[src/rtl/uart_rxd.sv]
// UART receiver: 8N1 or 8-bit-plus-parity frames sampled at mid-bit, byte presented
// zero-extended on a 16-bit register with a ready/acknowledge handshake and status flags.
module uart_rxd #(
    parameter logic [15:0] BIT_TICKS = 16'h0364
) (
    input  logic        clk,
    input  logic        rst_n,
    input  logic        rxd,
    input  logic        parity_en,
    input  logic        parity_kind,
    input  logic        rd_ack,
    output logic [15:0] rx_data,
    output logic        rdy,
    output logic        parity_err,
    output logic        frame_err,
    output logic        overrun
);

    typedef enum logic [2:0] {
        S_IDLE,
        S_START,
        S_DATA,
        S_PARITY,
        S_STOP
    } state_e;

    localparam logic [15:0] HALF_TERM = (BIT_TICKS >> 1) - 16'd1;
    localparam logic [15:0] FULL_TERM = BIT_TICKS - 16'd1;

    logic        rx_meta_q;
    logic        rxs_q;
    logic        rxs_prev_q;

    state_e      state_q, state_d;
    logic [15:0] tick_q, tick_d;
    logic [2:0]  bit_cnt_q, bit_cnt_d;
    logic [7:0]  shift_q, shift_d;
    logic        pen_q, pen_d;
    logic        pkind_q, pkind_d;
    logic        par_bit_q, par_bit_d;
    logic [7:0]  data_q, data_d;
    logic        rdy_q, rdy_d;
    logic        perr_q, perr_d;
    logic        ferr_q, ferr_d;
    logic        ovr_q, ovr_d;

    logic [15:0] terminal;
    logic        sample;
    logic        fall;
    logic        parity_exp;
    logic        mismatch;

    // Synchroniser and edge history idle high so a reset never looks like a start edge.
    always_ff @(posedge clk or negedge rst_n) begin
        if (!rst_n) begin
            rx_meta_q  <= 1'b1;
            rxs_q      <= 1'b1;
            rxs_prev_q <= 1'b1;
        end else begin
            // NOTE: non-blocking assignments let every flop sample the pre-edge value,
            // which is what makes this a two-stage synchroniser rather than a wire.
            rx_meta_q  <= rxd;
            rxs_q      <= rx_meta_q;
            rxs_prev_q <= rxs_q;
        end
    end

    always_ff @(posedge clk or negedge rst_n) begin
        if (!rst_n) begin
            state_q   <= S_IDLE;
            tick_q    <= 16'd0;
            bit_cnt_q <= 3'd0;
            // NOTE: the datapath is reset along with the FSM so a reset mid-frame
            // leaves no partial byte or stale parity sample behind.
            shift_q   <= 8'd0;
            pen_q     <= 1'b0;
            pkind_q   <= 1'b0;
            par_bit_q <= 1'b0;
            data_q    <= 8'd0;
            rdy_q     <= 1'b0;
            perr_q    <= 1'b0;
            ferr_q    <= 1'b0;
            ovr_q     <= 1'b0;
        end else begin
            state_q   <= state_d;
            tick_q    <= tick_d;
            bit_cnt_q <= bit_cnt_d;
            shift_q   <= shift_d;
            pen_q     <= pen_d;
            pkind_q   <= pkind_d;
            par_bit_q <= par_bit_d;
            data_q    <= data_d;
            rdy_q     <= rdy_d;
            perr_q    <= perr_d;
            ferr_q    <= ferr_d;
            ovr_q     <= ovr_d;
        end
    end

    assign terminal   = (state_q == S_START) ? HALF_TERM : FULL_TERM;
    assign sample     = (state_q != S_IDLE) && (tick_q == terminal);
    assign fall       = rxs_prev_q & ~rxs_q;
    assign parity_exp = (^shift_q) ^ pkind_q;
    assign mismatch   = pen_q & (par_bit_q != parity_exp);

    always_comb begin
        // NOTE: every next-state signal gets a hold/default value first; a path that
        // leaves one unassigned would otherwise infer a latch.
        state_d   = state_q;
        tick_d    = tick_q + 16'd1;
        bit_cnt_d = bit_cnt_q;
        shift_d   = shift_q;
        pen_d     = pen_q;
        pkind_d   = pkind_q;
        par_bit_d = par_bit_q;
        data_d    = data_q;
        rdy_d     = rdy_q;
        perr_d    = perr_q;
        ferr_d    = ferr_q;
        ovr_d     = ovr_q;

        if (rd_ack) begin
            rdy_d  = 1'b0;
            perr_d = 1'b0;
            ferr_d = 1'b0;
            ovr_d  = 1'b0;
        end

        case (state_q)
            S_IDLE: begin
                tick_d = 16'd0;
                if (fall) begin
                    state_d = S_START;
                end
            end
            S_START: begin
                if (sample) begin
                    if (rxs_q) begin
                        state_d = S_IDLE;
                    end else begin
                        state_d   = S_DATA;
                        pen_d     = parity_en;
                        pkind_d   = parity_kind;
                        bit_cnt_d = 3'd0;
                    end
                end
            end
            S_DATA: begin
                if (sample) begin
                    shift_d   = {rxs_q, shift_q[7:1]};
                    bit_cnt_d = bit_cnt_q + 3'd1;
                    if (bit_cnt_q == 3'd7) begin
                        state_d = pen_q ? S_PARITY : S_STOP;
                    end
                end
            end
            S_PARITY: begin
                if (sample) begin
                    par_bit_d = rxs_q;
                    state_d   = S_STOP;
                end
            end
            S_STOP: begin
                if (sample) begin
                    // A completing frame overrides a simultaneous acknowledge.
                    data_d  = shift_q;
                    rdy_d   = 1'b1;
                    ferr_d  = ~rxs_q;
                    perr_d  = mismatch;
                    ovr_d   = ~rd_ack & (ovr_q | rdy_q);
                    state_d = S_IDLE;
                end
            end
            default: begin
                state_d = S_IDLE;
            end
        endcase

        // Each sample point is a fresh entry into the (possibly same) state.
        if (sample) begin
            tick_d = 16'd0;
        end
    end

    assign rx_data    = {8'h00, data_q};
    assign rdy        = rdy_q;
    assign parity_err = perr_q;
    assign frame_err  = ferr_q;
    assign overrun    = ovr_q;

endmodule
[config.mk]
export PLATFORM = ihp-sg13g2
export DESIGN_NAME = uart_rxd
export DESIGN_NICKNAME = d
export VERILOG_FILES = /design/src/rtl/uart_rxd.sv
export SDC_FILE = /design/constraint.sdc
export NUM_CORES = 1
export LEC_CHECK = 0
export ABC_CLOCK_PERIOD_IN_PS = 1740
export BUFFER_PORTS_ARGS = -buffer_cell sg13g2_buf_1
export CAP_MARGIN = 20
export CELL_PAD_IN_SITES_DETAIL_PLACEMENT = 0
export CELL_PAD_IN_SITES_GLOBAL_PLACEMENT = 2
export CORE_AREA = 35 35 109 184
export CTS_CLUSTER_DIAMETER = 50
export CTS_CLUSTER_SIZE = 5
export DETAILED_ROUTE_END_ITERATION = 10
export DIE_AREA = 0 0 144 219
export GPL_TIMING_DRIVEN = 1
export PLACE_DENSITY = 0.79
export SYNTH_ARGS = -nofsm -noshare
export SYNTH_HDL_FRONTEND = slang
export SYNTH_SLANG_ARGS = --single-unit
[constraint.sdc]
create_clock -name clk -period 1.74 [get_ports clk]
set_input_delay 0.087 -clock clk [delete_from_list [all_inputs] [get_ports clk]]
set_output_delay 0.087 -clock clk [all_outputs]
set_load 0.05 [all_outputs]
==> run summary, run 1 <==
Nets@finish -> 253
# Taps -> 0
CP max FO -> 7
RD Place Congestion -> 0.508
Hold Crit Start -> rd_ack
Core area -> 10600 um2
Max Root-Sink Buffers -> 2
Peak VDD IR -> 0.00495 V
Worst setup path startpoint -> state_q[0]
Placed cell count -> 235
Row Count -> 38
Detailed Place HPWL -> 5540 um
Reg2reg setup slack -> 270 ps
WL Metal2 -> 4100 um
Crit path required time -> 1800 ps
Largest family of logic cells by synthesized area -> simple AND/OR/NAND/NOR gates
Crit. End Element -> register
Total Wirelength -> 6880 um
Sequential area share after synthesis -> 56.1%
Antenna violations before repair -> 0
Area grow syn2layout -> 7.62%
CTS Root Cell -> buf_8
Yosys warns -> 1
Hold Fails Final Rpt -> 0
Synthesized area per cell -> 19.9 um2
FF-to-FF Start -> state_q[0]
Die area -> 31500 um2
Main flop type after synthesis -> dfrbpq_1
CP endpoint -> data_q[0]
Detailed Routing Iterations Pass 1 -> 4
Synthesized area -> 4190 um2
Worst Clk Skew -> 1.66 ps
Share of cells above drive strength 1 -> 7.76%
Post-synthesis compound-gate area fraction -> 3.72%
Non-filler cells, final -> 245
Largest net degree at the start of global routing -> 9
Final setup vio count -> 0
Critical path arrival -> 1530 ps
Tcrit/Tclk final -> 84.4%
Clk sinks -> 48
Starting density of the core -> 39.5%
Status -> finished, final reports clean
Initial drt markers -> 44
RSZ-0062 raised after global routing -> no
Routed wl Metal3 -> 2630 um
Width of the die -> 144 um
Largest cells by area after synthesis -> dfrbpq_1, mux2_1, xnor2_1, nor2_1, xor2_1
Detail Route Antenna Nets -> 0
R2R depth -> 6
H-tree depth -> 3
Clock transition at path regs -> 30 ps
Vias in the first global route -> 1499
Max-fanout violation count -> 0
Slew Limit Headroom -> 86.3%
Residual DRC -> 0
Tmin final -> 1470 ps
Final TNS setup -> 0 ps
Top cell type's share of synthesized area -> 56.1%
I/O pin cnt -> 26
Fill count -> 660
Max Cap Viol -> 0
CTS buffer count -> 9
Post-synthesis simple-gate area fraction -> 17.4%
Seq cells post-synth -> 48
Max Fclk -> 681 MHz
DR vias/cell -> 6.09
Type of the worst setup path -> register to register
Total GRT Usage -> 3.08%
Crit Reg-Reg Endpoint -> data_q[0]
Multiplexer share of the synthesized area -> 8.26%
Leak Pwr -> 0.401 uW
Metal4 WL -> 143 um
TritonCTS clock tree -> built
Highest metal used -> Metal5
Post-Syn Instances -> 211
Global-route wire length before repair -> 10500 um
Die H -> 219 um
Post-CTS resize count -> 0
Port Buf Inserts -> 17
Power density cells -> 576 nW/um2
Worst Hold Class -> primary input to register
Final Max Tran Viols -> 0
Vias -> 1492
Skew-Pair Late Insertion Delay -> 180 ps
Yosys cell types -> 34
Drt wl/cell -> 28.1 um
Least-Margin Pin Slew -> 343 ps
Type of origin of the critical path -> register
Ant diodes -> 0
Post-synthesis share of cell area spent on xor and xnor gates -> 8.31%
Synth area leader -> dfrbpq_1
GRT overflow -> 0
## where the power goes
| part | internal, uW | switching (uW) |
|---|---|---|
| registers | 1620 | 78.3 |
| clock network | 380 | 259 |
| logic | 116 | 140 |
## flip-flops by register name (all words and copies together), names as in the netlist, 3 cells and up
register	flops
state_q	3
data_q	8
bit_cnt_q	3
tick_q	16
shift_q	8
## worst max-delay path, stage by stage (launching register included)
cell      delay (ps)
dfrbpq_1         230
inv_1             80
nor3_2           120
mux2_2           240
nand3b_1         330
buf_1            200
mux2_1           150
## worst min-delay path by stage
stage,endpoint,slack [ps],depth (start not counted)
6_report,overrun,80,2
5_1_grt,overrun,80,2
4_1_cts,rx_meta_q,5,2
3_5_place_dp,rxs_q,190,0
3_3_place_gp,rxs_q,190,0
2_1_floorplan,rx_meta_q,140,1
## routing by layer
| metal | vias to the layer above | GRT usage [%] |
|---|---|---|
| Metal4 | 2 | 0 |
| Metal1 | 807 | - |
| Metal3 | 20 | 4.09 |
| Metal2 | 663 | 8.77 |
| Metal5 | - | 0 |
## repair_timing
| action | CTS | global route |
|---|---|---|
| hold buffers | 0 | 1 |
| setup buffers | 0 | 0 |
| endpoints found under the hold margin | 0 | 1 |
## synth_stat cells (4+ instances only)
cell type / count
and2_1: 4
buf_1: 9
dfrbpq_1: 48
inv_1: 11
mux2_1: 18
nand2_1: 13
nand3_1: 10
nand3b_1: 5
nand4_1: 4
nor2_1: 22
nor3_1: 4
o21ai_1: 11
xnor2_1: 14
xor2_1: 10
## metrics by stage
| stage | hold slack, ps | worst slack (ps) | util [%] | power (uW) | instance area [um2] |
|---|---|---|---|---|---|
| final | 82.2 | 271 | 42.5 | 2600 | 4510 |
| after global routing | 76.3 | 145 | 42.5 | 2690 | 4510 |
| after CTS | 4.54 | 248 | 42.3 | 2610 | 4500 |
| after detailed placement | 187 | 258 | 40.3 | 1970 | 4280 |
| after global placement | 185 | 297 | 40.3 | 1970 | 4280 |
| after floorplan | 138 | 598 | - | 1890 | 4240 |
## cell usage in the layout (no fill, tap or decap), types with 9 or more instances in the layout
master,instances
xnor2_1,14
mux2_1,18
o21ai_1,11
nand3_1,10
xor2_1,10
dfrbpq_1,48
buf_1,29
inv_1,11
nor2_1,22
buf_8,9
nand2_1,13
## area by class of cell
| type | count | area [um2] | share of cell area (%) |
|---|---|---|---|
| Multi-Input combinational cell | 137 | 1580 | 35.0 |
| Tie cell | 8 | 58.1 | 1.29 |
| Timing Repair Buffer | 32 | 250 | 5.55 |
| Inverter | 11 | 59.9 | 1.33 |
| Clock buffer | 9 | 212 | 4.70 |
| Sequential cell | 48 | 2350 | 52.1 |
## cells by family (layout without fill, tap and decap cells)
logic type,count (synthesis),after routing
AOI/OAI and AO/OA,16,16
xor gates and xnor gates,24,24
buffers and inverters,25,52
DFF,48,48
muxes,19,19
other,1,8
and+or+nand+nor,78,78
Power figures use the tool's default switching activity.
==> inputs of run 2 (changes only) <==
ABC_AREA = 1   (was default)
ABC_CLOCK_PERIOD_IN_PS = 1360   (was 1740)
CORE_AREA = 35 35 109 185   (was 35 35 109 184)
DIE_AREA = 0 0 144 220   (was 0 0 144 219)
PLACE_DENSITY = 0.81   (was 0.79)
clock period = 1.36 ns   (was 1.74 ns; I/O delays follow)
==> run 2 against run 1 <==
Effect of this change:
- first-iteration DRC count increased to 3.0 times the previous value
- die area increased by 0.46%
- largest power group unchanged
- power increased by 29%
- synthesized cell count increased by 18%
- non-clock buffer count increased by 23
- sequential cell count unchanged
- sequential power increased by 21%
- sequential share of layout area decreased by 2.8 points
- largest cell class unchanged
- critical path depth increased by 3
- register-to-register slack got worse by 190 ps
- clock power increased by 27%
- clock skew increased by 0.57 ps
==> run summary, run 2 <==
Status -> finished, final reports clean
Worst Clk Skew -> 2.23 ps
DR vias/cell -> 5.84
Fill count -> 677
Max-fanout violation count -> 0
Fin area -> 4790 um2
Leak Pwr -> 0.377 uW
Final Max Tran Viols -> 0
Worst Hold Class -> primary input to register
Non-filler cells, final -> 310
Reg with most FFs -> tick_q
Detailed Routing Iterations Pass 1 -> 4
Final TNS setup -> 0 ps
Total GRT Usage -> 3.43%
Initial drt markers -> 133
CTS buffer count -> 9
RD Place Congestion -> 0.502
RSZ-0062 raised after global routing -> yes
Main flop type after synthesis -> dfrbpq_1
Type of the worst setup path -> register to register
Width of the die -> 144 um
# Taps -> 0
CP max FO -> 4
Nets@finish -> 318
Top flop regs -> tick_q (16), data_q (8), shift_q (8)
Max Root-Sink Buffers -> 2
Detailed Place HPWL -> 6170 um
FF+latch area -> 2360 um2
Synth area leader -> dfrbpq_1
Top cells by count, synth -> dfrbpq_1, inv_1, nor2_1, nand2_1, o21ai_1
Largest register FFs -> 16
Row Count -> 38
TritonCTS clock tree -> built
Core area -> 10600 um2
Multi-input logic area -> 1510 um2
Drt wl/cell -> 24.3 um
Power density cells -> 697 nW/um2
Die area -> 31700 um2
Max Fclk -> 783 MHz
Clock transition at path regs -> 30 ps
FF-to-FF Start -> tick_q[1]
Critical path arrival -> 1330 ps
Commonest non-fill, non-tap cell in the layout -> dfrbpq_1
Global-route wire length before repair -> 11900 um
Tmin final -> 1280 ps
Die H -> 220 um
Hold Crit Start -> rd_ack
Least-Margin Pin Slew -> 304 ps
Vias in the first global route -> 1798
Port Buf Inserts -> 17
CTS Root Cell -> buf_8
Slew Limit Headroom -> 87.9%
Hold Fails Final Rpt -> 0
Vias -> 1810
R2R depth -> 9
Crit path required time -> 1420 ps
Tcrit/Tclk final -> 93.9%
Total Wirelength -> 7540 um
Most numerous cell in the Yosys netlist -> dfrbpq_1
Detail Route Antenna Nets -> 0
Starting density of the core -> 38.7%
Sequential area share after synthesis -> 57.3%
Post-DP Area -> 4450 um2
Antenna violations before repair -> 0
Clk sinks -> 48
Ant diodes -> 0
GRT overflow -> 0
Final setup vio count -> 0
Seq cells post-synth -> 48
Top cell type's share of synthesized area -> 57.3%
Peak VDD IR -> 0.00358 V
I/O pin cnt -> 26
Worst setup path startpoint -> tick_q[1]
Worst hold path depth -> 2
Synthesized area per cell -> 16.4 um2
Placed cell count -> 296
Crit. End Element -> register
Synthesized area -> 4110 um2
Share of cells above drive strength 1 -> 15.8%
Yosys warns -> 1
Max Cap Viol -> 0
Area grow syn2layout -> 16.7%
Most frequent cells in the layout -> dfrbpq_1, buf_1, nor2_1, inv_1, nand2_1
Residual DRC -> 0
Largest net degree at the start of global routing -> 9
H-tree depth -> 3
Post-Syn Instances -> 250
Largest cells by area after synthesis -> dfrbpq_1, nor2_1, o21ai_1, nand2_1, nor3_1
Skew-Pair Late Insertion Delay -> 170 ps
Yosys cell types -> 26
Type of origin of the critical path -> register
==> run 2: path summary, 6_finish.rpt <==
kind | slack, ps | endpoint
max | 80 | tick_q[15]
min | 50 | overrun
max reg2reg | 80 | tick_q[15]
min reg2reg | 190 | rxs_q
max in group asynchronous | 750 | shift_q[0]
min in group asynchronous | 220 | state_q[1]
==> run 2: stage by stage <==
step	utilization, %	hold slack, ps	worst slack [ps]	power (uW)
after global routing	45.1	35.7	-4.03	3470
after floorplan	-	119	74.9	2320
after global placement	41.9	185	57.2	2500
after CTS	44.1	36.3	13.3	3320
after detailed placement	41.9	185	19.9	2500
final	45.1	49.3	83.6	3340
==> run 2: critical path, stage by stage, from the launching register on <==
cell      delay [ps]
dfrbpq_1         190
nand2_2           70
nor3_2            90
nand4_1          160
nor3_2           130
nand3_1          140
nor3_2           170
nand2_2           80
nand2b_2          40
nor2b_2           90
==> run 2: kinds of logic (layout without fill, tap and decap cells) <==
family | count (synthesis) | after routing | synth area share, %
other | 1 | 8 | 0.177
DFF | 48 | 48 | 57.3
and+or+nand+nor | 107 | 107 | 22.8
AOI/OAI and AO/OA | 38 | 38 | 8.57
buffers and inverters | 43 | 96 | 6.32
muxes | 3 | 3 | 1.33
xor gates and xnor gates | 10 | 10 | 3.54
==> run 2: what timing repair did <==
item                                    4_1_cts  5_1_grt
hold buffers                                  1        0
setup buffers                                 0        4
endpoints found under the hold margin         1        0
endpoints found under the setup margin        0       36
gates resized for setup                       0       26
==> run 2: area by class of cell <==
type                       count  area share (%)
timing repair buffer          55            9.62
clock buffer                   9            4.43
sequential                    48            49.4
tie                            8            1.21
inverter                      32            3.83
multi-input combinational    158            31.6
==> run 2: per-layer routing <==
layer	vias to the layer above	track usage [%]	wire length (um)
Metal4	0	0	139
Metal1	972	-	-
Metal3	22	4.56	2860
Metal2	816	9.78	4530
Metal5	-	0	0
==> run 2: power breakdown <==
group / internal [uW] / switching, uW
clock: 486 / 324
combinational: 159 / 305
sequential: 2020 / 41.6
total: 2670 / 671
==> inputs of run 3 (changes only) <==
ABC_CLOCK_PERIOD_IN_PS = default   (was 1360)
RECOVER_POWER = 100   (was default)
==> run 3 against run 2 <==
Effect of this change:
- critical path depth unchanged
- combinational power about the same
- die area stayed put
- clock power about the same
- hold slack hardly changed
- sequential power about the same
- register-to-register slack about the same
- sequential cell count is the same
- power shrank 0.14%
- first-iteration DRC count decreased by 1.5%
- largest power group unchanged
==> run summary, run 3 (same netlist as run 2, synthesis figures left out) <==
Worst Clk Skew -> 1.90 ps
Nets@finish -> 318
Final Max Tran Viols -> 0
Tcrit/Tclk final -> 94.0%
Skew-Pair Late Insertion Delay -> 170 ps
Core area -> 10600 um2
Total GRT Usage -> 3.43%
Clock transition at path regs -> 30 ps
Clk sinks -> 48
Share of cells above drive strength 1 -> 14.5%
Vias in the first global route -> 1798
Reg with most FFs -> tick_q
Hold Fails Final Rpt -> 0
Peak VDD IR -> 0.00358 V
Largest net degree at the start of global routing -> 9
# Taps -> 0
Die area -> 31700 um2
Fill count -> 679
Drt wl/cell -> 24.2 um
CTS Root Cell -> buf_8
Crit-path cells -> inv_4, nor3_2, nand4_1, nor3_2, nand3_1, nor3_2, nand2_2, nand2b_2, nor2b_2
Starting density of the core -> 38.7%
I/O pin cnt -> 26
Detail Route Antenna Nets -> 0
Least-Margin Pin Slew -> 301 ps
Residual DRC -> 0
Detailed Routing Iterations Pass 1 -> 4
Slew Limit Headroom -> 88.0%
Width of the die -> 144 um
Switching Share -> 20.0%
Cell internal pwr -> 2670 uW
Multi-input logic area -> 1510 um2
Combinational share of power -> 13.9%
Die H -> 220 um
Power density cells -> 697 nW/um2
Largest register FFs -> 16
Max Cap Viol -> 0
Status -> finished, final reports clean
Leak Pwr -> 0.377 uW
Critical-path top delay cell -> dfrbpq_2
Global-route wire length before repair -> 11900 um
Type of the worst setup path -> register to register
Final setup vio count -> 0
Antenna violations before repair -> 0
Reg power frac -> 61.9%
Max Fclk -> 782 MHz
Critical path arrival -> 1330 ps
Reg2reg setup slack -> 80 ps
TritonCTS clock tree -> built
Row Count -> 38
Worst Hold Class -> primary input to register
WHS -> 49.4 ps
GRT overflow -> 0
CTS buffer count -> 9
Most frequent cells in the layout -> buf_1, dfrbpq_1, nor2_1, inv_1, nand2_1
Commonest non-fill, non-tap cell in the layout -> buf_1
FF+latch area -> 2360 um2
Crit path required time -> 1420 ps
Max Root-Sink Buffers -> 2
CP bufs+invs -> 1
Detailed Place HPWL -> 6170 um
Most used cell, CP -> nor3_2
Port Buf Inserts -> 17
Sw Pwr -> 668 uW
Vias -> 1810
Type of origin of the critical path -> register
CP max FO -> 4
Initial drt markers -> 131
Part of the power in the clock network -> 24.2%
Total Wirelength -> 7510 um
Crit. End Element -> register
RSZ-0062 raised after global routing -> yes
Area grow syn2layout -> 16.5%
Core Util, Final -> 45.0%
H-tree depth -> 3
RD Place Congestion -> 0.502
DR vias/cell -> 5.84
Ant diodes -> 0
Max incr delay on CP -> 210 ps
CP delay by family, top -> simple AND/OR/NAND/NOR gates
Max-fanout violation count -> 0
Top flop regs -> tick_q (16), data_q (8), shift_q (8)
Tmin final -> 1280 ps
run 3: what timing repair did:
action | 4_1_cts | 5_1_grt
resized for setup | 0 | 26
endpoints found under the hold margin | 1 | 0
setup buffers | 0 | 4
setup endpoints to repair | 0 | 36
hold buffers | 1 | 0
run 3: layer usage:
metal / track usage (%) / routed length (um) / vias to the layer above / part of all wire (%)
Metal1: - / - / 972 / -
Metal5: 0 / 0 / - / 0
Metal4: 0 / 239 / 0 / 3.2
Metal2: 9.78 / 4430 / 814 / 59
Metal3: 4.56 / 2840 / 24 / 38
run 3: worst paths after layout:
check / depth (start not counted) / endpoint / startpoint
hold reg to reg: 0 / rxs_q / rx_meta_q
min in group asynchronous: 1 / state_q[1] / rst_n
setup / recovery: 9 / tick_q[15] / tick_q[2]
setup reg to reg: 9 / tick_q[15] / tick_q[2]
hold / removal: 2 / overrun / rd_ack
max in group asynchronous: 3 / rx_meta_q / rst_n
run 3: per-stage QoR:
| step | area [um2] | setup TNS, ps | worst slack (ps) | std cells | total power, uW |
|---|---|---|---|---|---|
| CTS | 4680 | 0 | 13.3 | 306 | 3320 |
| finish | 4780 | 0 | 81.7 | 310 | 3330 |
| detailed placement | 4450 | 0 | 19.9 | 296 | 2500 |
| floorplan | 4160 | 0 | 74.9 | 257 | 2320 |
| global route | 4780 | -9.20 | -4.03 | 310 | 3470 |
| global placement | 4450 | 0 | 57.2 | 296 | 2500 |
run 3: cell type report:
class | count | share of cell area, %
Inverter | 32 | 3.83
Timing Repair Buffer | 55 | 9.48
Multi-Input combinational cell | 158 | 31.6
Clock buffer | 9 | 4.44
Sequential cell | 48 | 49.4
Tie cell | 8 | 1.21
run 3: power by group through the flow:
stage / registers [uW] / logic [uW] / clock network (uW)
detailed placement: 2060 / 434 / 0
floorplan: 2070 / 243 / 0
global placement: 2060 / 435 / 0
finish: 2060 / 462 / 809
global route: 2070 / 516 / 886
CTS: 2050 / 438 / 833
